`src/rtl/symmetry_stats_tracker_pkg.sv`:
```
// Shared detector result types and mismatch constants for the symmetry
// detector wrapper and its statistics stage.
package symmetry_pkg;

  localparam int MISMATCH_W = 3;
  localparam logic [MISMATCH_W-1:0] MISMATCH_MAX = 3'd4;

  typedef struct packed {
    logic                  sym;
    logic [MISMATCH_W-1:0] mismatch;
  } sym_result_t;

  // Encodings 5..7 cannot come from a 4-position compare; treat them as worst case.
  function automatic logic [MISMATCH_W-1:0] clamp_mismatch(input logic [MISMATCH_W-1:0] m);
    return (m > MISMATCH_MAX) ? MISMATCH_MAX : m;
  endfunction

endpackage

```
`src/rtl/symmetry_stats_tracker_if.sv`:
```
// Sample/clear inputs and registered statistics outputs of the tracker;
// master drives samples, slave is the tracker.
interface symmetry_stats_tracker_if #(
  parameter int CNT_W = 8,
  parameter int SUM_W = 7
);
  import symmetry_pkg::*;

  logic                  clear;
  logic                  in_valid;
  logic                  in_sym;
  logic [MISMATCH_W-1:0] in_mismatch;
  logic [CNT_W-1:0]      total_cnt;
  logic [CNT_W-1:0]      sym_cnt;
  logic [CNT_W-1:0]      run_len;
  logic [CNT_W-1:0]      max_run;
  logic [SUM_W-1:0]      win_sum;
  logic                  win_full;
  logic                  alarm;
  logic                  err;

  modport master (
    output clear, in_valid, in_sym, in_mismatch,
    input  total_cnt, sym_cnt, run_len, max_run, win_sum, win_full, alarm, err
  );

  modport slave (
    input  clear, in_valid, in_sym, in_mismatch,
    output total_cnt, sym_cnt, run_len, max_run, win_sum, win_full, alarm, err
  );

endinterface

```
`src/rtl/symmetry_stats_tracker_sat_counter.sv`:
```
// Saturating up-counter with synchronous clear and zero; clear/zero win over
// increment, and the count holds at all-ones.
module sat_counter #(
  parameter int WIDTH = 8
) (
  input  logic             clk,
  input  logic             rst_n,
  input  logic             i_inc,
  input  logic             i_clr,
  input  logic             i_zero,
  output logic [WIDTH-1:0] o_cnt
);

  logic [WIDTH-1:0] r_cnt;

  always_ff @(posedge clk or negedge rst_n) begin
    if (!rst_n) begin
      r_cnt <= '0;
    end else if (i_clr || i_zero) begin
      r_cnt <= '0;
    end else if (i_inc && (r_cnt != '1)) begin
      r_cnt <= r_cnt + 1'b1;
    end
  end

  assign o_cnt = r_cnt;

endmodule

```
`src/rtl/symmetry_stats_tracker.sv`:
```
// Event counters, symmetric run tracking and sliding-window mismatch sum with alarm,
// one-cycle latency, no stall. Define SYM_STATS_CHECK_EN to build the sticky err check.
module symmetry_stats_tracker
  import symmetry_pkg::*;
#(
  parameter  int CNT_W        = 8,
  parameter  int WINDOW       = 16,
  parameter  int ALARM_THRESH = 24,
  localparam int SUM_W        = $clog2(4*WINDOW+1)
) (
  input  logic                     clk,
  input  logic                     rst_n,
  symmetry_stats_tracker_if.slave  s
);

  localparam int                WP_W   = (WINDOW > 1) ? $clog2(WINDOW) : 1;
  localparam logic [WP_W-1:0]   WP_LAST = WP_W'(WINDOW-1);
  localparam logic [SUM_W-1:0]  THRESH = SUM_W'(ALARM_THRESH);

  sym_result_t           w_res;
  logic                  w_acc;
  logic [MISMATCH_W-1:0] w_mm;
  logic [CNT_W-1:0]      w_run;
  logic [SUM_W-1:0]      w_sum_nxt;

  logic [MISMATCH_W-1:0] r_buf [WINDOW];
  logic [WP_W-1:0]       r_wp;
  logic [SUM_W-1:0]      r_sum;
  logic                  r_full;
  logic                  r_alarm;
  logic [CNT_W-1:0]      r_max;

  assign w_res = '{sym: s.in_sym, mismatch: s.in_mismatch};
  assign w_acc = s.in_valid & ~s.clear;
  assign w_mm  = clamp_mismatch(w_res.mismatch);

  sat_counter #(.WIDTH(CNT_W)) u_total (
    .clk    (clk),
    .rst_n  (rst_n),
    .i_inc  (w_acc),
    .i_clr  (s.clear),
    .i_zero (1'b0),
    .o_cnt  (s.total_cnt)
  );

  sat_counter #(.WIDTH(CNT_W)) u_sym (
    .clk    (clk),
    .rst_n  (rst_n),
    .i_inc  (w_acc & w_res.sym),
    .i_clr  (s.clear),
    .i_zero (1'b0),
    .o_cnt  (s.sym_cnt)
  );

  sat_counter #(.WIDTH(CNT_W)) u_run (
    .clk    (clk),
    .rst_n  (rst_n),
    .i_inc  (w_acc & w_res.sym),
    .i_clr  (s.clear),
    .i_zero (w_acc & ~w_res.sym),
    .o_cnt  (w_run)
  );

  // run_len never exceeds max_run, so max_run only moves when the run is at the record and grows.
  always_ff @(posedge clk or negedge rst_n) begin
    if (!rst_n) begin
      r_max <= '0;
    end else if (s.clear) begin
      r_max <= '0;
    end else if (w_acc && w_res.sym && (w_run == r_max) && (r_max != '1)) begin
      r_max <= r_max + 1'b1;
    end
  end

  assign w_sum_nxt = r_sum + SUM_W'(w_mm) - SUM_W'(r_buf[r_wp]);

  always_ff @(posedge clk or negedge rst_n) begin
    if (!rst_n) begin
      for (int i = 0; i < WINDOW; i++) r_buf[i] <= '0;
      r_wp    <= '0;
      r_sum   <= '0;
      r_full  <= 1'b0;
      r_alarm <= 1'b0;
    end else if (s.clear) begin
      for (int i = 0; i < WINDOW; i++) r_buf[i] <= '0;
      r_wp    <= '0;
      r_sum   <= '0;
      r_full  <= 1'b0;
      r_alarm <= 1'b0;
    end else if (w_acc) begin
      r_buf[r_wp] <= w_mm;
      r_wp        <= (r_wp == WP_LAST) ? '0 : r_wp + 1'b1;
      r_sum       <= w_sum_nxt;
      r_alarm     <= (w_sum_nxt >= THRESH);
      if (r_wp == WP_LAST) r_full <= 1'b1;
    end
  end

`ifdef SYM_STATS_CHECK_EN
  logic r_err;

  always_ff @(posedge clk or negedge rst_n) begin
    if (!rst_n) begin
      r_err <= 1'b0;
    end else if (s.clear) begin
      r_err <= 1'b0;
    end else if (w_acc && ((w_res.sym != (w_res.mismatch == '0)) ||
                           (w_res.mismatch > MISMATCH_MAX))) begin
      r_err <= 1'b1;
    end
  end

  assign s.err = r_err;
`else
  assign s.err = 1'b0;
`endif

  assign s.run_len  = w_run;
  assign s.max_run  = r_max;
  assign s.win_sum  = r_sum;
  assign s.win_full = r_full;
  assign s.alarm    = r_alarm;

endmodule

```
`src/flat_wrapper.sv`:
```
// flat-port wrapper written by rule: the top's interface ports become plain ports
module symmetry_stats_tracker_flat import symmetry_pkg::*;
#(
  parameter  int CNT_W        = 8,
  parameter  int WINDOW       = 16,
  parameter  int ALARM_THRESH = 24,
  localparam int SUM_W        = $clog2(4*WINDOW+1)
)
  (clk, rst_n, s_clear, s_in_valid, s_in_sym, s_in_mismatch, s_total_cnt, s_sym_cnt, s_run_len, s_max_run, s_win_sum, s_win_full, s_alarm, s_err);
  symmetry_stats_tracker_if #(.CNT_W(CNT_W), .SUM_W(7)) s_i ();
  input  logic clk;
  input  logic rst_n;
  input wire logic [$bits(s_i.clear)-1:0] s_clear;
  input wire logic [$bits(s_i.in_valid)-1:0] s_in_valid;
  input wire logic [$bits(s_i.in_sym)-1:0] s_in_sym;
  input wire logic [$bits(s_i.in_mismatch)-1:0] s_in_mismatch;
  output wire logic [$bits(s_i.total_cnt)-1:0] s_total_cnt;
  output wire logic [$bits(s_i.sym_cnt)-1:0] s_sym_cnt;
  output wire logic [$bits(s_i.run_len)-1:0] s_run_len;
  output wire logic [$bits(s_i.max_run)-1:0] s_max_run;
  output wire logic [$bits(s_i.win_sum)-1:0] s_win_sum;
  output wire logic [$bits(s_i.win_full)-1:0] s_win_full;
  output wire logic [$bits(s_i.alarm)-1:0] s_alarm;
  output wire logic [$bits(s_i.err)-1:0] s_err;
  assign s_i.clear = s_clear;
  assign s_i.in_valid = s_in_valid;
  assign s_i.in_sym = s_in_sym;
  assign s_i.in_mismatch = s_in_mismatch;
  assign s_total_cnt = s_i.total_cnt;
  assign s_sym_cnt = s_i.sym_cnt;
  assign s_run_len = s_i.run_len;
  assign s_max_run = s_i.max_run;
  assign s_win_sum = s_i.win_sum;
  assign s_win_full = s_i.win_full;
  assign s_alarm = s_i.alarm;
  assign s_err = s_i.err;
  symmetry_stats_tracker #(.CNT_W(CNT_W), .WINDOW(WINDOW), .ALARM_THRESH(ALARM_THRESH)) u_core (.clk(clk), .rst_n(rst_n), .s(s_i));
endmodule
```
`config.mk`:
```
export PLATFORM = ihp-sg13g2
export DESIGN_NAME = symmetry_stats_tracker_flat
export DESIGN_NICKNAME = d
export VERILOG_FILES = /design/src/rtl/symmetry_stats_tracker_pkg.sv /design/src/rtl/symmetry_stats_tracker_if.sv /design/src/rtl/symmetry_stats_tracker_sat_counter.sv /design/src/rtl/symmetry_stats_tracker.sv /design/src/flat_wrapper.sv
export SDC_FILE = /design/constraint.sdc
export NUM_CORES = 1
export LEC_CHECK = 0
export ABC_AREA = 1
export BUFFER_PORTS_ARGS = -buffer_cell sg13g2_buf_1
export CAP_MARGIN = 5
export CORE_MARGIN = 25
export CORE_UTILIZATION = 44
export DETAILED_ROUTE_END_ITERATION = 16
export PLACE_DENSITY = 0.65
export SETUP_SLACK_MARGIN = 0.5
export SLEW_MARGIN = 10
export SYNTH_ARGS = -nofsm -noshare
export SYNTH_HDL_FRONTEND = slang
export SYNTH_HIERARCHICAL = 1
export SYNTH_SLANG_ARGS = --single-unit
```
`constraint.sdc`:
```
create_clock -name clk -period 1.62 [get_ports clk]
set_input_delay 0.162 -clock clk [delete_from_list [all_inputs] [get_ports clk]]
set_output_delay 0.162 -clock clk [all_outputs]
set_load 0.03 [all_outputs]
```
# After elaboration in Yosys (flattened, before gate mapping)
# Index checks and enable logic that the tools add are counted.
[word_totals]
romBits = 0
register_bits = 93
latch_bits = 0
n_memories = 0
ram_bits = 0
[classes]
add_sub_neg = 7
n_bitwise = 6
n_lt_le_gt_ge = 4
n_shift = 0
div = 0
mux = 27
multipliers = 0
n_eq_ne = 6
reduce_logical = 15
[op_table]
columns = ["cell", "count"]
rows = [
  ["$mux W48", 2],
  ["$mux W8", 8],
  ["$bwmux W48", 1],
  ["$add A8 B1 Y8 const B", 4],
  ["$ne A8 B8 Y1 const B", 4],
  ["$mux W7", 2],
  ["$bmux W3 S4", 1],
  ["$demux W3 S4", 1],
  ["$mux W3", 4],
  ["$mux W4", 3],
  ["$reduce_bool A2 Y1", 6],
  ["$eq A8 B8 Y1", 1],
  ["$add A7 B3 Y7", 1],
  ["$ge A7 B5 Y1 const B", 1],
  ["$logic_and A1 B1 Y1", 7],
  ["$sub A7 B3 Y7", 1],
  ["$ge A5 B5 Y1 const B", 1],
  ["$lt A5 B1 Y1 const B", 1],
  ["$mux W1", 5],
  ["$not A4 Y5", 1],
  ["$add A4 B1 Y4 const B", 1],
  ["$eq A4 B4 Y1 const B", 1],
  ["$and A1 B1 Y1", 3],
  ["$gt A3 B3 Y1 const B", 1],
  ["3 further kinds", 4],
]

# Depth between registers and ports, before layout
# Gate-level depths: netlist of the first run.
[logic_depth]
word_depth = 8
ltp_mapped = 25

# Modules after synthesis
# Netlist of the first run, hierarchy kept.
[modules_own_cells]
columns = ["mod", "area_each_um2", "seq_area_each_um2", "cells_each", "instances"]
rows = [
  ["symmetry_stats_tracker", 7407.9, 3380.2, 529, 1],
  ["sat_counter", 816.5, 391.9, 56, 3],
]

# Worst setup path before layout of the first run
# Ideal clock, no wire load.
[synth_path]
kind = "register to register"
start = "reg u_core.r_wp[1]"
end = "reg u_core.r_sum[6], in the netlist u_core/s.win_sum[6]"
path_stages_with_launch = 23
setup_ns = 0.129
period_less_slack_ns = 1.805
slack_ns = -0.185
t_required_ns = 1.491
arrival_time_ns = 1.676
path_cell_list = "dfrbpq_1 buf_16 nor2_2 buf_8 nand2_2 nand2_2 nor2_2 nor2_2 nor2_2 nand3_1 nand3_1 nand3_1 a21oi_2 nor2_2 nor2b_2 nor2_2 nor2_2 inv_2 nand2b_2 nand2_2 nand2_2 nand3_1 o21ai_1"
[synth_via]
elab_chain_len = 7
[synth_rtl]
columns = ["item", "line", "text"]
rows = [
  ["from (decl)", "symmetry_stats_tracker.sv:27", "logic [WP_W-1:0] r_wp;"],
  ["from (signal assigned)", "symmetry_stats_tracker.sv:92", "r_wp <= (r_wp == WP_LAST) ? '0 : r_wp + 1'b1;"],
  ["$not A4 Y5 (not written as such)", "symmetry_stats_tracker.sv:75", "assign w_sum_nxt = r_sum + SUM_W'(w_mm) - SUM_W'(r_buf[r_wp]);"],
  ["$bmux W3 S4", "symmetry_stats_tracker.sv:75", ""],
  ["$mux W3 (not written as such) (2 in series)", "symmetry_stats_tracker.sv:75", ""],
  ["$sub A7 B3 Y7", "symmetry_stats_tracker.sv:75", ""],
  ["$mux W7", "symmetry_stats_tracker.sv:90", "end else if (w_acc) begin"],
  ["$mux W7", "symmetry_stats_tracker.sv:84", "end else if (s.clear) begin"],
  ["to (signal assigned)", "symmetry_stats_tracker.sv:93", "r_sum <= w_sum_nxt;"],
  ["to (decl)", "symmetry_stats_tracker.sv:28", "logic [SUM_W-1:0] r_sum;"],
]
# Every way passes these cells. The select of a mux whose other input is x is not followed.
# A chain may end at the register's enable or synchronous reset.

# Worst setup path in the final report of the first run
[layout_path]
start = "reg u_core.r_wp[0]"
end = "reg u_core.r_wp[2]"
[layout_via]
elab_chain_len = 4
word_cells_on_any_way = 5
[layout_rtl]
columns = ["item", "line"]
rows = [
  ["$add A4 B1 Y4 or $eq A4 B4 Y1 (tied branches)", "symmetry_stats_tracker.sv:92"],
  ["$mux W4 *", "symmetry_stats_tracker.sv:92"],
  ["$mux W4 *", "symmetry_stats_tracker.sv:90"],
  ["$mux W4 *", "symmetry_stats_tracker.sv:84"],
]
# Every way passes the cells marked *; elsewhere a longest branch is shown, timed or not. The select of a mux whose other input is x is not followed.

==> results of run 1 <==
synthesized netlist by cell type (all sizes together):
master / n
nand4: 22
o21ai: 74
xor2: 7
nor2b: 14
nand3: 84
xnor2: 11
nand2b: 1
a21oi: 34
dfrbpq: 93
a22oi: 9
nand2: 118
tielo: 1
a21o: 5
nand3b: 3
or2: 1
nor2: 75
nor4: 2
and2: 2
buf: 31
inv: 98
nor3: 12
placed cells by master (no fill, tap or decap), types with 2 or more instances in the layout:
master and count:
nor2b_1 12, nor2_2 46, buf_1 237, a21oi_2 10, a21o_1 4, buf_2 38
dfrbpq_1 70, nand3b_1 3, nor4_2 2, inv_4 2, nor3_1 2, a21oi_1 24
inv_2 10, nor2b_2 2, nand2_1 70, buf_4 7, a22oi_1 9, nand2_2 48
buf_8 13, nand3_1 84, nand4_1 22, nor2_1 29, dfrbpq_2 23, nor3_2 10
o21ai_1 74, xor2_1 7, inv_8 4, and2_1 2, tielo 3, xnor2_1 11
buf_16 16, inv_1 85
worst max-delay path, stage by stage (launching register included):
cell	delay, ns
dfrbpq_2	0.25
buf_8	0.11
nand2_2	0.07
inv_4	0.07
buf_1	0.08
buf_1	0.07
buf_1	0.07
buf_1	0.07
buf_1	0.07
buf_1	0.06
buf_1	0.06
buf_1	0.06
buf_1	0.07
buf_1	0.07
buf_1	0.06
buf_1	0.07
buf_1	0.07
buf_1	0.07
buf_1	0.07
buf_1	0.08
buf_1	0.07
buf_1	0.06
buf_1	0.06
buf_1	0.06
a21oi_1	0.06
nor2b_1	0.06
per-layer routing:
metal | vias up | wire length [um] | GRT usage (%)
Metal5 | - | 1 | 0
Metal4 | 2 | 1282 | 0.3258
Metal3 | 219 | 9660 | 11.12
Metal2 | 2697 | 12600 | 19.78
Metal1 | 2911 | - | -
where the power goes:
part	internal (W)	switching [W]
logic	0.000672	0.000829
clock network	0.00157	0.000756
registers	0.00326	0.0000935
total	0.00550	0.00168
flip-flops by register name, summed over array words and instances, names as in the netlist:
register,count
u_core/s.alarm,1
u_core/r_buf,48
u_core/s.win_full,1
u_core/r_wp,4
u_core/u_total/o_cnt,8
u_core/u_run/o_cnt,8
u_core/s.win_sum,7
u_core/u_sym/o_cnt,8
u_core/s.max_run,8
worst paths after layout:
path | start | slack, ns | end
worst min-delay path | s_in_mismatch[1] | 0.21 | u_core/r_buf[16]
worst max-delay path | u_core/r_wp[0] | -0.47 | u_core/r_wp[2]
min in group asynchronous | rst_n | 0.22 | u_core/u_sym/o_cnt[4]
worst min register to register | u_core/r_buf[17] | 0.29 | u_core/r_buf[17]
max in group asynchronous | rst_n | 0.93 | u_core/r_buf[19]
worst max register to register | u_core/r_wp[0] | -0.47 | u_core/r_wp[2]
cell families (layout without fill, tap and decap cells):
group | after synthesis | in the layout | synth area share (%)
and+or+nand+nor | 334 | 334 | 29.75
buffers and inverters | 129 | 412 | 9.682
AOI/OAI and AO/OA | 122 | 122 | 11.63
DFF | 93 | 93 | 46.22
xor gates and xnor gates | 18 | 18 | 2.651
other | 1 | 3 | 0.07363
stage by stage:
stage | area [sq um] | total power (W) | setup WS (ns) | std cells | utilization, %
6_report | 13090 | 0.007177 | -0.4693 | 982 | 59.67
3_5_place_dp | 10940 | 0.004486 | -0.4213 | 848 | 49.85
3_3_place_gp | 10940 | 0.004445 | -0.3221 | 848 | 49.85
4_1_cts | 12300 | 0.006979 | -0.3494 | 923 | 56.08
5_1_grt | 13090 | 0.007409 | -0.5899 | 982 | 59.67
2_1_floorplan | 10000 | 0.004152 | -0.1288 | 699 | -
final cells by class:
type	instances	share of cell area [%]
Inverter	98	4.685
Sequential cell	93	35.13
Timing Repair Buffer	282	18.05
Multi-Input combinational cell	474	35.46
Clock buffer	29	6.390
Clock inverter	3	0.1248
Tie cell	3	0.1663
what timing repair did:
action / 4_1_cts / 5_1_grt
setup buffers: 43 / 59
hold buffers: 0 / 0
pin swaps: 40 / 54
resized for setup: 47 / 85
endpoints found under the setup margin: 67 / 84
==> qor_table.md, run 1 <==
| Item | Value | Unit |
| --- | --- | --- |
| Outcome | complete, but fails checks | - |
| Violations in the final reports | max-fanout violations, negative setup slack | - |
| CP Capture Type | flip-flop | - |
| Ratio of final minimum period to clock period | 129.0 | % |
| Clock transition at the register clock pins on the worst setup and hold paths after CTS | 0.03 | ns |
| Die extent in y | 199.7 | um |
| Hold path cells | 4 | - |
| Cell type with the largest total area after synthesis | dfrbpq_1 | - |
| Number of iterations in the first detailed-routing pass | 5 | - |
| Unique cell type count in the Yosys netlist | 34 | - |
| Type of origin of the critical path | flip-flop | - |
| Well Taps | 0 | - |
| Final worst slack | -0.4693 | ns |
| Clk sink count | 93 | - |
| Core Rows | 39 | - |
| Half-perimeter wire length after placement | 16390 | um |
| Clock tree from TritonCTS | built | - |
| Routability Congestion | 0.5247 | - |
| Fillcell total | 1161 | - |
| Synthesis-stage register bit count | 93 | - |
| TNS Setup | -3.383 | ns |
| Number of I/O port buffers | 48 | - |
| Core box area | 21940 | sq um |
| Antenna fix cells | 0 | - |
| Worst hold margin | 0.2123 | ns |
| Antenna violations before repair | 0 | - |
| Area delta synth->final | 32.78 | % |
| # Max-Cap Violations | 0 | - |
| Clock root buffer | buf_8 | - |
| TritonCTS Buffers | 17 | - |
| Unrepaired setup endpoints after global routing | true | - |
| I/O pin count | 50 | - |
| Cell count after synthesis | 697 | - |
| Pin count of the biggest net entering global routing | 17 | - |
| Share of final-layout standard cells stronger than drive strength 1 | 23.73 | % |
| Required time of the critical path | 1.80 | ns |
| Max H-tree Level | 4 | - |
| Wire length of the first global-routing pass | 34680 | um |
| Power density over the cells | 548.3 | nW/um^2 |
| Cell Area, Synth | 9858 | sq um |
| Vias in the first global route | 5402 | - |
| Arrival time at the worst endpoint | 2.27 | ns |
| Tmin final | 2.089 | ns |
| Die Span X | 199.7 | um |
| Hold WC Path Type | in2reg | - |
| Total Die Area | 39870 | sq um |
| Most area-consuming cells after synthesis | dfrbpq_1 46%, nand3_1 7.7%, nand2_1 7.0%, o21ai_1 6.8%, inv_1 4.9% | - |
| Transition time at the pin with the least slew margin | 0.2756 | ns |
| Final nets | 977 | - |
| Pins over their fanout limit | 1 | - |
| Setup Viol. Count Final | 9 | - |
| Worst R2R Path Depth | 25 | - |
| Worst IR drop on VDD | 12.37 | mV |
| Number of nets with antenna violations after detailed routing | 0 | - |
| Setup clock skew after layout | 0.01158 | ns |
| Yosys top cell area share | 46.22 | % |
| Worst rel slew slack | 89.01 | % |
| Total via count after detailed routing | 5829 | - |
| Total leakage power | 639.2 | nW |
| Overall Global Routing Usage | 7.554 | % |
| Final-report max-slew violation count | 0 | - |
| Detailed Route Iter0 Violations | 451 | - |
| Starting Density | 44.94 | % |
| Worst skew pair latency | 0.30 | ns |
| Area occupied by multi-input gates | 4641 | sq um |
| Total DRC errors in the routed layout | 0 | - |
| Category of the critical setup timing path | reg2reg | - |
| Sequential element share of the synthesized area | 46.22 | % |
| Worst-path fanout max | 8 | - |
| Maximum clock frequency | 478.6 | MHz |
| Final hold viol count | 0 | - |
| Mean area per synthesized cell | 14.14 | sq um |
| Final WL | 23540 | um |
| Number of synthesis warnings | 7 | - |
| CTS Buffer Depth | 2 | - |
| Avg Vias per Cell | 5.936 | - |
| Global-route congestion overflow total | 0 | - |
| Routed wire length per instance | 23.97 | um |
| Seq. cell area | 4598 | sq um |
Power figures use the tool's default switching activity.
==> run 2: changes to the inputs <==
--- a/config.mk
+++ b/config.mk
@@ -11,8 +11,10 @@
 export CORE_MARGIN = 25
 export CORE_UTILIZATION = 44
 export DETAILED_ROUTE_END_ITERATION = 16
+export GPL_ROUTABILITY_DRIVEN = 1
 export PLACE_DENSITY = 0.65
 export SETUP_SLACK_MARGIN = 0.5
+export SKIP_CTS_REPAIR_TIMING = 1
 export SLEW_MARGIN = 10
 export SYNTH_ARGS = -nofsm -noshare
 export SYNTH_HDL_FRONTEND = slang
==> run 2 against run 1 <==
  * The flow still finishes with violations (max-fanout violations, negative setup slack)
  * Non-clock buffer count is 49 lower
  * Utilization is 2.3 points lower
  * Clock skew hardly changed
  * Maximum frequency is 1.8% higher
  * Register-to-register slack better by 0.04 ns
  * Critical path depth is 2 lower
  * First-iteration DRC count is 21% lower
  * Count of clock-buffer cells in the layout stayed put
  * Routed wire length is 5.8% lower
  * Clock power hardly changed
  * Setup slack better by 0.036 ns
  * Largest power group unchanged
  * Highest routed layer unchanged
==> qor_table.md, run 2 (synthesis results as in run 1) <==
| Item | Value | Unit | Delta |
| --- | --- | --- | --- |
| Outcome | complete, but fails checks | - | unchanged |
| Violations in the final reports | max-fanout violations, negative setup slack | - | unchanged |
| Final Power | 0.006985 | W | was 0.007177 W |
| Maximum clock frequency | 487.0 | MHz | was 478.6 MHz |
| Sum of Metal4 wire segment lengths after detailed routing | 795 | um | was 1282 um |
| Setup Viol. Count Final | 7 | - | was 9 |
| Core box area | 21940 | sq um | unchanged |
| Hold Crit Endpoint | u_core/r_buf[16] | - | unchanged |
| Final WL | 22190 | um | was 23540 um |
| Area delta synth->final | 27.70 | % | was 32.78% |
| Worst-path fanout max | 5 | - | was 8 |
| Overall Global Routing Usage | 7.239 | % | was 7.554% |
| Antenna violations before repair | 0 | - | unchanged |
| Reg-to-reg slack, setup | -0.43 | ns | was -0.47 ns |
| Total internal power | 0.005364 | W | was 0.005499 W |
| Fillcell total | 1227 | - | was 1161 |
| Antenna fix cells | 0 | - | unchanged |
| CTS Buffer Depth | 2 | - | unchanged |
| Transition time at the pin with the least slew margin | 0.2586 | ns | was 0.2756 ns |
| Vias in the first global route | 5161 | - | was 5402 |
| Hold wc startpoint | s_in_mismatch[1] | - | unchanged |
| Final worst slack | -0.4332 | ns | was -0.4693 ns |
| Worst IR drop on VDD | 14.88 | mV | was 12.37 mV |
| Fraction of power consumed by combinational cells | 18.8 | % | was 20.9% |
| # Max-Cap Violations | 0 | - | unchanged |
| Worst R2R Path Depth | 23 | - | was 25 |
| Die Span X | 199.7 | um | unchanged |
| Setup clock skew after layout | 0.01115 | ns | was 0.01158 ns |
| Amount of wire on Metal3 after detailed routing | 9234 | um | was 9660 um |
| Worst path bufs/invs | 3 | - | was 22 |
| Share of final-layout standard cells stronger than drive strength 1 | 22.08 | % | was 23.73% |
| Clock root buffer | buf_8 | - | unchanged |
| Number of standard cells in the layout, taps in and fillers out | 933 | - | was 982 |
| NetSw | 0.001620 | W | was 0.001678 W |
| Finished layout cell area | 12590 | sq um | was 13090 sq um |
| Max H-tree Level | 4 | - | unchanged |
| Seq. cell area | 4594 | sq um | was 4598 sq um |
| Final nets | 928 | - | was 977 |
| Unrepaired setup endpoints after global routing | true | - | unchanged |
| Reg-to-Reg End | u_core/s.win_sum[6] | - | was u_core/r_wp[2] |
| Pins over their fanout limit | 1 | - | unchanged |
| Die extent in y | 199.7 | um | unchanged |
| TritonCTS Buffers | 17 | - | unchanged |
| Share of power burned in the clock network | 33.2 | % | was 32.4% |
| Routed wire length per instance | 23.78 | um | was 23.97 um |
| Placement-stage cell area | 10940 | sq um | unchanged |
| Clock tree from TritonCTS | built | - | unchanged |
| Master of the slowest instance on the critical path | dfrbpq_2 | - | unchanged |
| Cell-by-cell listing of the critical path | nor2_2 > buf_2 > buf_2 > nand2_2 > nand2_2 > nor2_2 > nor2_2 > nor2_2 > nand3_1 > nand2_2 > nand2_2 > nand3_1 > a21oi_2 > nor2_2 > nor2b_2 > nor2_2 > nor2_2 > inv_2 > nand2b_2 > nand2_2 > nand2_2 > nand3_1 > o21ai_1 | - |  |
| Switching fraction of total power | 23.19 | % | was 23.38% |
| Top delay family on crit path | simple AND/OR/NAND/NOR gates | - | was buffers and inverters |
| Total DRC errors in the routed layout | 0 | - | unchanged |
| Most repeated library cell on the critical path | nor2_2 | - | was buf_1 |
| Most frequent cells in the layout | 206 x buf_1, 85 x inv_1, 84 x nand3_1 | - | was 237 x buf_1, 85 x inv_1, 84 x nand3_1 |
| Clock transition at the register clock pins on the worst setup and hold paths after CTS | 0.03 | ns | about the same |
| Delay of the slowest critical-path stage | 0.24 | ns | was 0.25 ns |
| Half-perimeter wire length after placement | 16390 | um | unchanged |
| Global-route congestion overflow total | 0 | - | unchanged |
| Starting Density | 44.94 | % | unchanged |
| Hold path cells | 4 | - | unchanged |
| Number of I/O port buffers | 48 | - | unchanged |
| Final-report max-slew violation count | 0 | - | unchanged |
| I/O pin count | 50 | - | unchanged |
| Tmin final | 2.053 | ns | was 2.089 ns |
| Total Die Area | 39870 | sq um | unchanged |
| CP Capture Type | flip-flop | - | unchanged |
| Number of nets with antenna violations after detailed routing | 0 | - | unchanged |
| Pin count of the biggest net entering global routing | 17 | - | unchanged |
| Ratio of final minimum period to clock period | 126.7 | % | was 129.0% |
| Category of the critical setup timing path | reg2reg | - | unchanged |
| Most common cell after layout, fill and taps aside | buf_1 | - | unchanged |
| Sequential power share | 48.0 | % | was 46.7% |
| Final hold viol count | 0 | - | unchanged |
| Worst rel slew slack | 89.69 | % | was 89.01% |
| Worst skew pair latency | 0.30 | ns | about the same |
| Required time of the critical path | 1.80 | ns | about the same |
| Number of iterations in the first detailed-routing pass | 4 | - | was 5 |
| Detailed Route Iter0 Violations | 356 | - | was 451 |
| Well Taps | 0 | - | unchanged |
| Total via count after detailed routing | 5527 | - | was 5829 |
| Routability Congestion | 0.5247 | - | unchanged |
| Arrival time at the worst endpoint | 2.23 | ns | was 2.27 ns |
| Area occupied by multi-input gates | 4616 | sq um | was 4641 sq um |
| Clk sink count | 93 | - | unchanged |
| Core Rows | 39 | - | unchanged |
| Wl on Metal2 | 12090 | um | was 12600 um |
| Hold WC Path Type | in2reg | - | unchanged |
| Reg-to-reg critical path startpoint | u_core/r_wp[0] | - | unchanged |
| Register bank with the most flops | u_core/r_buf | - | unchanged |
| Avg Vias per Cell | 5.924 | - | was 5.936 |
| Power density over the cells | 554.9 | nW/um^2 | was 548.3 nW/um^2 |
| Wire length of the first global-routing pass | 33230 | um | was 34680 um |
| Flip-flop count of the largest register, all copies and words added | 48 | - | unchanged |
| Total leakage power | 654.4 | nW | was 639.2 nW |
| Cell count after placement | 848 | - | unchanged |
| Type of origin of the critical path | flip-flop | - | unchanged |
| Worst hold margin | 0.2112 | ns | was 0.2123 ns |
## run 2: changes by cell type in the layout (fill, tap and decap cells not counted), moves of 6 or more
cell	delta
nand2_2	-9
buf_8	-6
nand2_1	+9
buf_1	-31
buf_2	-12
## run 2: worst max path at each step
stage / from / end / slack [ns] / depth (start not counted)
2_1_floorplan: u_core/r_wp[1] / u_core/s.win_sum[6] / -0.13 / 22
3_3_place_gp: u_core/r_wp[0] / u_core/s.alarm / -0.32 / 21
3_5_place_dp: u_core/r_wp[0] / u_core/s.win_sum[6] / -0.42 / 23
4_1_cts: u_core/r_wp[0] / u_core/s.win_sum[6] / -0.44 / 23
5_1_grt: u_core/r_wp[1] / u_core/s.win_sum[6] / -0.54 / 23
6_report: u_core/r_wp[0] / u_core/s.win_sum[6] / -0.43 / 23
## run 2: layout make-up
| cell class | count | area share, % |
|---|---|---|
| clock buffer | 29 | 6.645 |
| clock inverter | 3 | 0.1297 |
| inverter | 98 | 4.901 |
| multi-input combinational | 474 | 36.67 |
| sequential | 93 | 36.49 |
| tie | 3 | 0.1730 |
| timing repair buffer | 233 | 14.99 |
## run 2: worst register-to-register path: stages (launching register included)
cell      delay (ns)
dfrbpq_2        0.24
nor2_2          0.18
buf_2           0.14
buf_2           0.08
nand2_2         0.05
nand2_2         0.04
nor2_2          0.03
nor2_2          0.07
nor2_2          0.04
nand3_1         0.08
nand2_2         0.07
nand2_2         0.03
nand3_1         0.12
a21oi_2         0.14
nor2_2          0.07
nor2b_2         0.07
nor2_2          0.05
nor2_2          0.09
inv_2           0.05
nand2b_2        0.04
nand2_2         0.05
nand2_2         0.03
nand3_1         0.09
o21ai_1         0.09
## run 2: through the flow
stage	setup WS, ns	TNS [ns]	util (%)
3_5_place_dp	-0.4213	-2.097	49.85
4_1_cts	-0.4415	-2.113	53.74
6_report	-0.4332	-2.154	57.39
3_3_place_gp	-0.3221	-1.533	49.85
5_1_grt	-0.5426	-2.946	57.39
2_1_floorplan	-0.1288	-0.2412	-
## run 2: power by group through the flow
stage          registers [W]  logic, W  clock network (W)
2_1_floorplan        0.00340  0.000757                  0
6_report             0.00335   0.00131            0.00232
3_5_place_dp         0.00338   0.00110                  0
5_1_grt              0.00336   0.00142            0.00244
4_1_cts              0.00335   0.00111            0.00235
3_3_place_gp         0.00337   0.00107                  0
## run 2: layer usage
metal / GRT usage [%] / share of wire, %
Metal2: 19.10 / 54
Metal3: 10.79 / 42
Metal4: 0 / 3.6
Metal5: 0 / 0.29
==> run 3: changes to the inputs <==
--- a/config.mk
+++ b/config.mk
@@ -12,11 +12,10 @@
 export CORE_UTILIZATION = 44
 export DETAILED_ROUTE_END_ITERATION = 16
 export GPL_ROUTABILITY_DRIVEN = 1
-export PLACE_DENSITY = 0.65
+export PLACE_DENSITY = 0.66
 export SETUP_SLACK_MARGIN = 0.5
 export SKIP_CTS_REPAIR_TIMING = 1
-export SLEW_MARGIN = 10
+export SLEW_MARGIN = 5
 export SYNTH_ARGS = -nofsm -noshare
 export SYNTH_HDL_FRONTEND = slang
-export SYNTH_HIERARCHICAL = 1
 export SYNTH_SLANG_ARGS = --single-unit
==> run 3 against run 2 <==
  * The flow still finishes with violations (max-fanout violations, negative setup slack)
  * Setup slack improved by 0.072 ns
  * Critical endpoint is now u_core.s.alarm
  * Area after synthesis decreased by 7.0%
  * Maximum frequency increased by 3.6%
  * Synthesized cell count decreased by 8.3%
  * Final area decreased by 4.8%
  * Clock skew decreased by 0.0043 ns
  * Die area decreased by 5.3%
  * Routed wire length decreased by 7.0%
  * Sequential power decreased by 3%
  * Combinational power decreased by 51%
  * Sequential share of layout area increased by 1.8 points
  * Largest power group unchanged
==> qor_table.md, run 3 <==
| Item | Value | Unit | Delta |
| --- | --- | --- | --- |
| Placement-stage cell area | 10180 | sq um | was 10940 sq um |
| Wire length of the first global-routing pass | 30300 | um | was 33230 um |
| Main synth FF type | dfrbpq_1 | - | unchanged |
| Finished layout cell area | 11990 | sq um | was 12590 sq um |
| Yosys top cell area share | 49.71 | % | was 46.22% |
| Vias in the first global route | 4750 | - | was 5161 |
| Routed wire length per instance | 24.15 | um | was 23.78 um |
| Cell type with the largest total area after synthesis | dfrbpq_1 | - | unchanged |
| Pins over their fanout limit | 1 | - | unchanged |
| Maximum clock frequency | 504.7 | MHz | was 487.0 MHz |
| Antenna fix cells | 0 | - | unchanged |
| Cell Area, Synth | 9165 | sq um | was 9858 sq um |
| Detailed Route Iter0 Violations | 290 | - | was 356 |
| Worst rel slew slack | 79.08 | % | was 89.69% |
| Number of standard cells in the layout, taps in and fillers out | 854 | - | was 933 |
| Setup Viol. Count Final | 6 | - | was 7 |
| Core box area | 20070 | sq um | was 21940 sq um |
| Half-perimeter wire length after placement | 15130 | um | was 16390 um |
| Final nets | 849 | - | was 928 |
| Most common cell in the netlist | nand2_1 | - | unchanged |
| CP Capture Type | flip-flop | - | unchanged |
| Total Die Area | 37760 | sq um | was 39870 sq um |
| # Max-Cap Violations | 0 | - | unchanged |
| Reg-to-reg critical path startpoint | u_core.r_wp[0] | - | was u_core/r_wp[0] |
| Area delta synth->final | 30.83 | % | was 27.70% |
| Avg Vias per Cell | 5.772 | - | was 5.924 |
| Cell count after placement | 767 | - | was 848 |
| Final hold viol count | 0 | - | unchanged |
| Worst-path fanout max | 5 | - | unchanged |
| Final-report max-slew violation count | 0 | - | unchanged |
| Max H-tree Level | 4 | - | unchanged |
| Clock transition at the register clock pins on the worst setup and hold paths after CTS | 0.03 | ns | about the same |
| Overall Global Routing Usage | 6.985 | % | was 7.239% |
| Type of origin of the critical path | flip-flop | - | unchanged |
| Unrepaired setup endpoints after global routing | true | - | unchanged |
| Hold Crit Endpoint | u_core.r_buf[2] | - | was u_core/r_buf[16] |
| Area occupied by multi-input gates | 4326 | sq um | was 4616 sq um |
| Antenna violations before repair | 0 | - | unchanged |
| Clk sink count | 93 | - | unchanged |
| Pin count of the biggest net entering global routing | 17 | - | unchanged |
| Register bank with the most flops | u_core.r_buf | - | was u_core/r_buf |
| Number of synthesis warnings | 1 | - | was 7 |
| Most common cell after layout, fill and taps aside | buf_1 | - | unchanged |
| Seq. cell area | 4592 | sq um | was 4594 sq um |
| Synthesis-stage register bit count | 93 | - | unchanged |
| Outcome | complete, but fails checks | - | unchanged |
| Clock tree from TritonCTS | built | - | unchanged |
| Flip-flop count of the largest register, all copies and words added | 48 | - | unchanged |
| Most area-consuming cells after synthesis | dfrbpq_1 50%, nand2_1 7.5%, o21ai_1 7.2%, nor2_1 6.3%, nand3_1 5.3% | - | was dfrbpq_1 46%, nand3_1 7.7%, nand2_1 7.0%, o21ai_1 6.8%, inv_1 4.9% |
| Hold wc startpoint | s_in_mismatch[2] | - | was s_in_mismatch[1] |
| Well Taps | 0 | - | unchanged |
| Violations in the final reports | max-fanout violations, negative setup slack | - | unchanged |
| Global-route congestion overflow total | 0 | - | unchanged |
| Total DRC errors in the routed layout | 0 | - | unchanged |
| Die Span X | 194.3 | um | was 199.7 um |
| Sum of Metal4 wire segment lengths after detailed routing | 837 | um | was 795 um |
| Starting Density | 45.66 | % | was 44.94% |
| Transition time at the pin with the least slew margin | 0.5246 | ns | was 0.2586 ns |
| Final WL | 20620 | um | was 22190 um |
| Synth top cells by count | 95 x nand2_1, 93 x dfrbpq_1, 79 x nor2_1 | - | was 95 x nand2_1, 93 x dfrbpq_1, 89 x inv_1 |
| Amount of wire on Metal3 after detailed routing | 8879 | um | was 9234 um |
| TritonCTS Buffers | 17 | - | unchanged |
| Worst R2R Path Depth | 21 | - | was 23 |
| Hold WC Path Type | in2reg | - | unchanged |
| Hold path cells | 4 | - | unchanged |
| Category of the critical setup timing path | reg2reg | - | unchanged |
| Routability Congestion | 0.4896 | - | was 0.5247 |
| Unique cell type count in the Yosys netlist | 32 | - | was 34 |
| Tmin final | 1.981 | ns | was 2.053 ns |
| Sequential element share of the synthesized area | 49.71 | % | was 46.22% |
| Arrival time at the worst endpoint | 2.16 | ns | was 2.23 ns |
| Fillcell total | 1094 | - | was 1227 |
| Clock root buffer | buf_8 | - | unchanged |
| Nets in the synthesized netlist | 647 | - |  |
| Share of final-layout standard cells stronger than drive strength 1 | 27.17 | % | was 22.08% |
| Reg-to-reg slack, setup | -0.36 | ns | was -0.43 ns |
| Mean area per synthesized cell | 14.34 | sq um | was 14.14 sq um |
| Wl on Metal2 | 10910 | um | was 12090 um |
| I/O pin count | 50 | - | unchanged |
| Number of nets with antenna violations after detailed routing | 0 | - | unchanged |
| Core Rows | 37 | - | was 39 |
| CTS Buffer Depth | 2 | - | unchanged |
| Required time of the critical path | 1.80 | ns | about the same |
| Die extent in y | 194.3 | um | was 199.7 um |
| Ratio of final minimum period to clock period | 122.3 | % | was 126.7% |
| Final worst slack | -0.3613 | ns | was -0.4332 ns |
| Power density over the cells | 513.9 | nW/um^2 | was 554.9 nW/um^2 |
| Setup clock skew after layout | 0.006900 | ns | was 0.01115 ns |
| Most frequent cells in the layout | 188 x buf_1, 73 x o21ai_1, 73 x dfrbpq_1 | - | was 206 x buf_1, 85 x inv_1, 84 x nand3_1 |
| Worst skew pair latency | 0.30 | ns | about the same |
| Reg-to-Reg End | u_core.s.alarm | - | was u_core/s.win_sum[6] |
| Total leakage power | 575.1 | nW | was 654.4 nW |
| Total via count after detailed routing | 4929 | - | was 5527 |
| Number of iterations in the first detailed-routing pass | 4 | - | unchanged |
| Number of I/O port buffers | 48 | - | unchanged |
| Cell count after synthesis | 639 | - | was 697 |
| Worst IR drop on VDD | 13.59 | mV | was 14.88 mV |
## run 3: layer usage
metal / share of wire, % / GRT usage (%)
Metal2: 53 / 17.01
Metal3: 43 / 11.44
Metal4: 4.1 / 0.09568
Metal5: 0 / 0
## run 3: final cells by class
type                            instances  area share (%)
Clock buffer                           29           6.976
Tie cell                                1         0.06053
Sequential cell                        93           38.30
Timing Repair Buffer                  206           13.83
Clock inverter                          3          0.1362
Inverter                               85           4.616
Multi-Input combinational cell        437           36.08
## run 3: power breakdown
group | internal (W) | switching [W]
sequential | 0.00320 | 0.0000390
combinational | 0.000238 | 0.000401
clock | 0.00157 | 0.000718
total | 0.00500 | 0.00116
## run 3: critical path, stage by stage (launching register included)
cell and delay (ns):
dfrbpq_2 0.21, buf_8 0.09, inv_8 0.02, nor2_2 0.12, buf_2 0.13, inv_4 0.03
o21ai_1 0.14, nor2_2 0.06, nor2_2 0.05, nor2_2 0.04, nand3_1 0.06, nand3_1 0.13
nand2_2 0.07, xnor2_1 0.14, nor2_2 0.07, nor2b_2 0.10, nand2b_1 0.08, o21ai_1 0.06
nand2_1 0.07, nor2b_2 0.10, a21oi_2 0.06, nand2_2 0.05
## run 3: how the worst max path moves through the flow
stage          slack (ns)              to           start  cells past startpoint
2_1_floorplan       -0.06  u_core.s.alarm  u_core.r_wp[0]                     22
3_3_place_gp        -0.30  u_core.s.alarm  u_core.r_wp[0]                     23
3_5_place_dp        -0.34  u_core.s.alarm  u_core.r_wp[0]                     23
4_1_cts             -0.32  u_core.s.alarm  u_core.r_wp[0]                     23
5_1_grt             -0.53  u_core.s.alarm  u_core.r_wp[0]                     21
6_report            -0.36  u_core.s.alarm  u_core.r_wp[0]                     21
## run 3: cell families (layout without fill, tap and decap cells)
| group | count (synthesis) | after routing | share of synthesized area, % |
|---|---|---|---|
| DFF | 93 | 93 | 49.71 |
| other | 1 | 1 | 0.07920 |
| and+or+nand+nor | 317 | 317 | 28.81 |
| buffers and inverters | 108 | 323 | 8.335 |
| AOI/OAI and AO/OA | 109 | 109 | 11.32 |
| xor gates and xnor gates | 11 | 11 | 1.742 |
## run 3: stage by stage
step           util (%)  total power (W)  setup TNS, ns  hold WS [ns]  setup WS [ns]
4_1_cts           54.97         0.006130         -1.469        0.1787        -0.3228
3_3_place_gp      50.72         0.003831         -1.293        0.2817        -0.3031
2_1_floorplan         -         0.003651        -0.1219        0.2590       -0.06451
3_5_place_dp      50.72         0.003843         -1.483        0.2855        -0.3382
6_report          59.73         0.006162         -1.723        0.2254        -0.3613
5_1_grt           59.73         0.006352         -2.878        0.2242        -0.5320
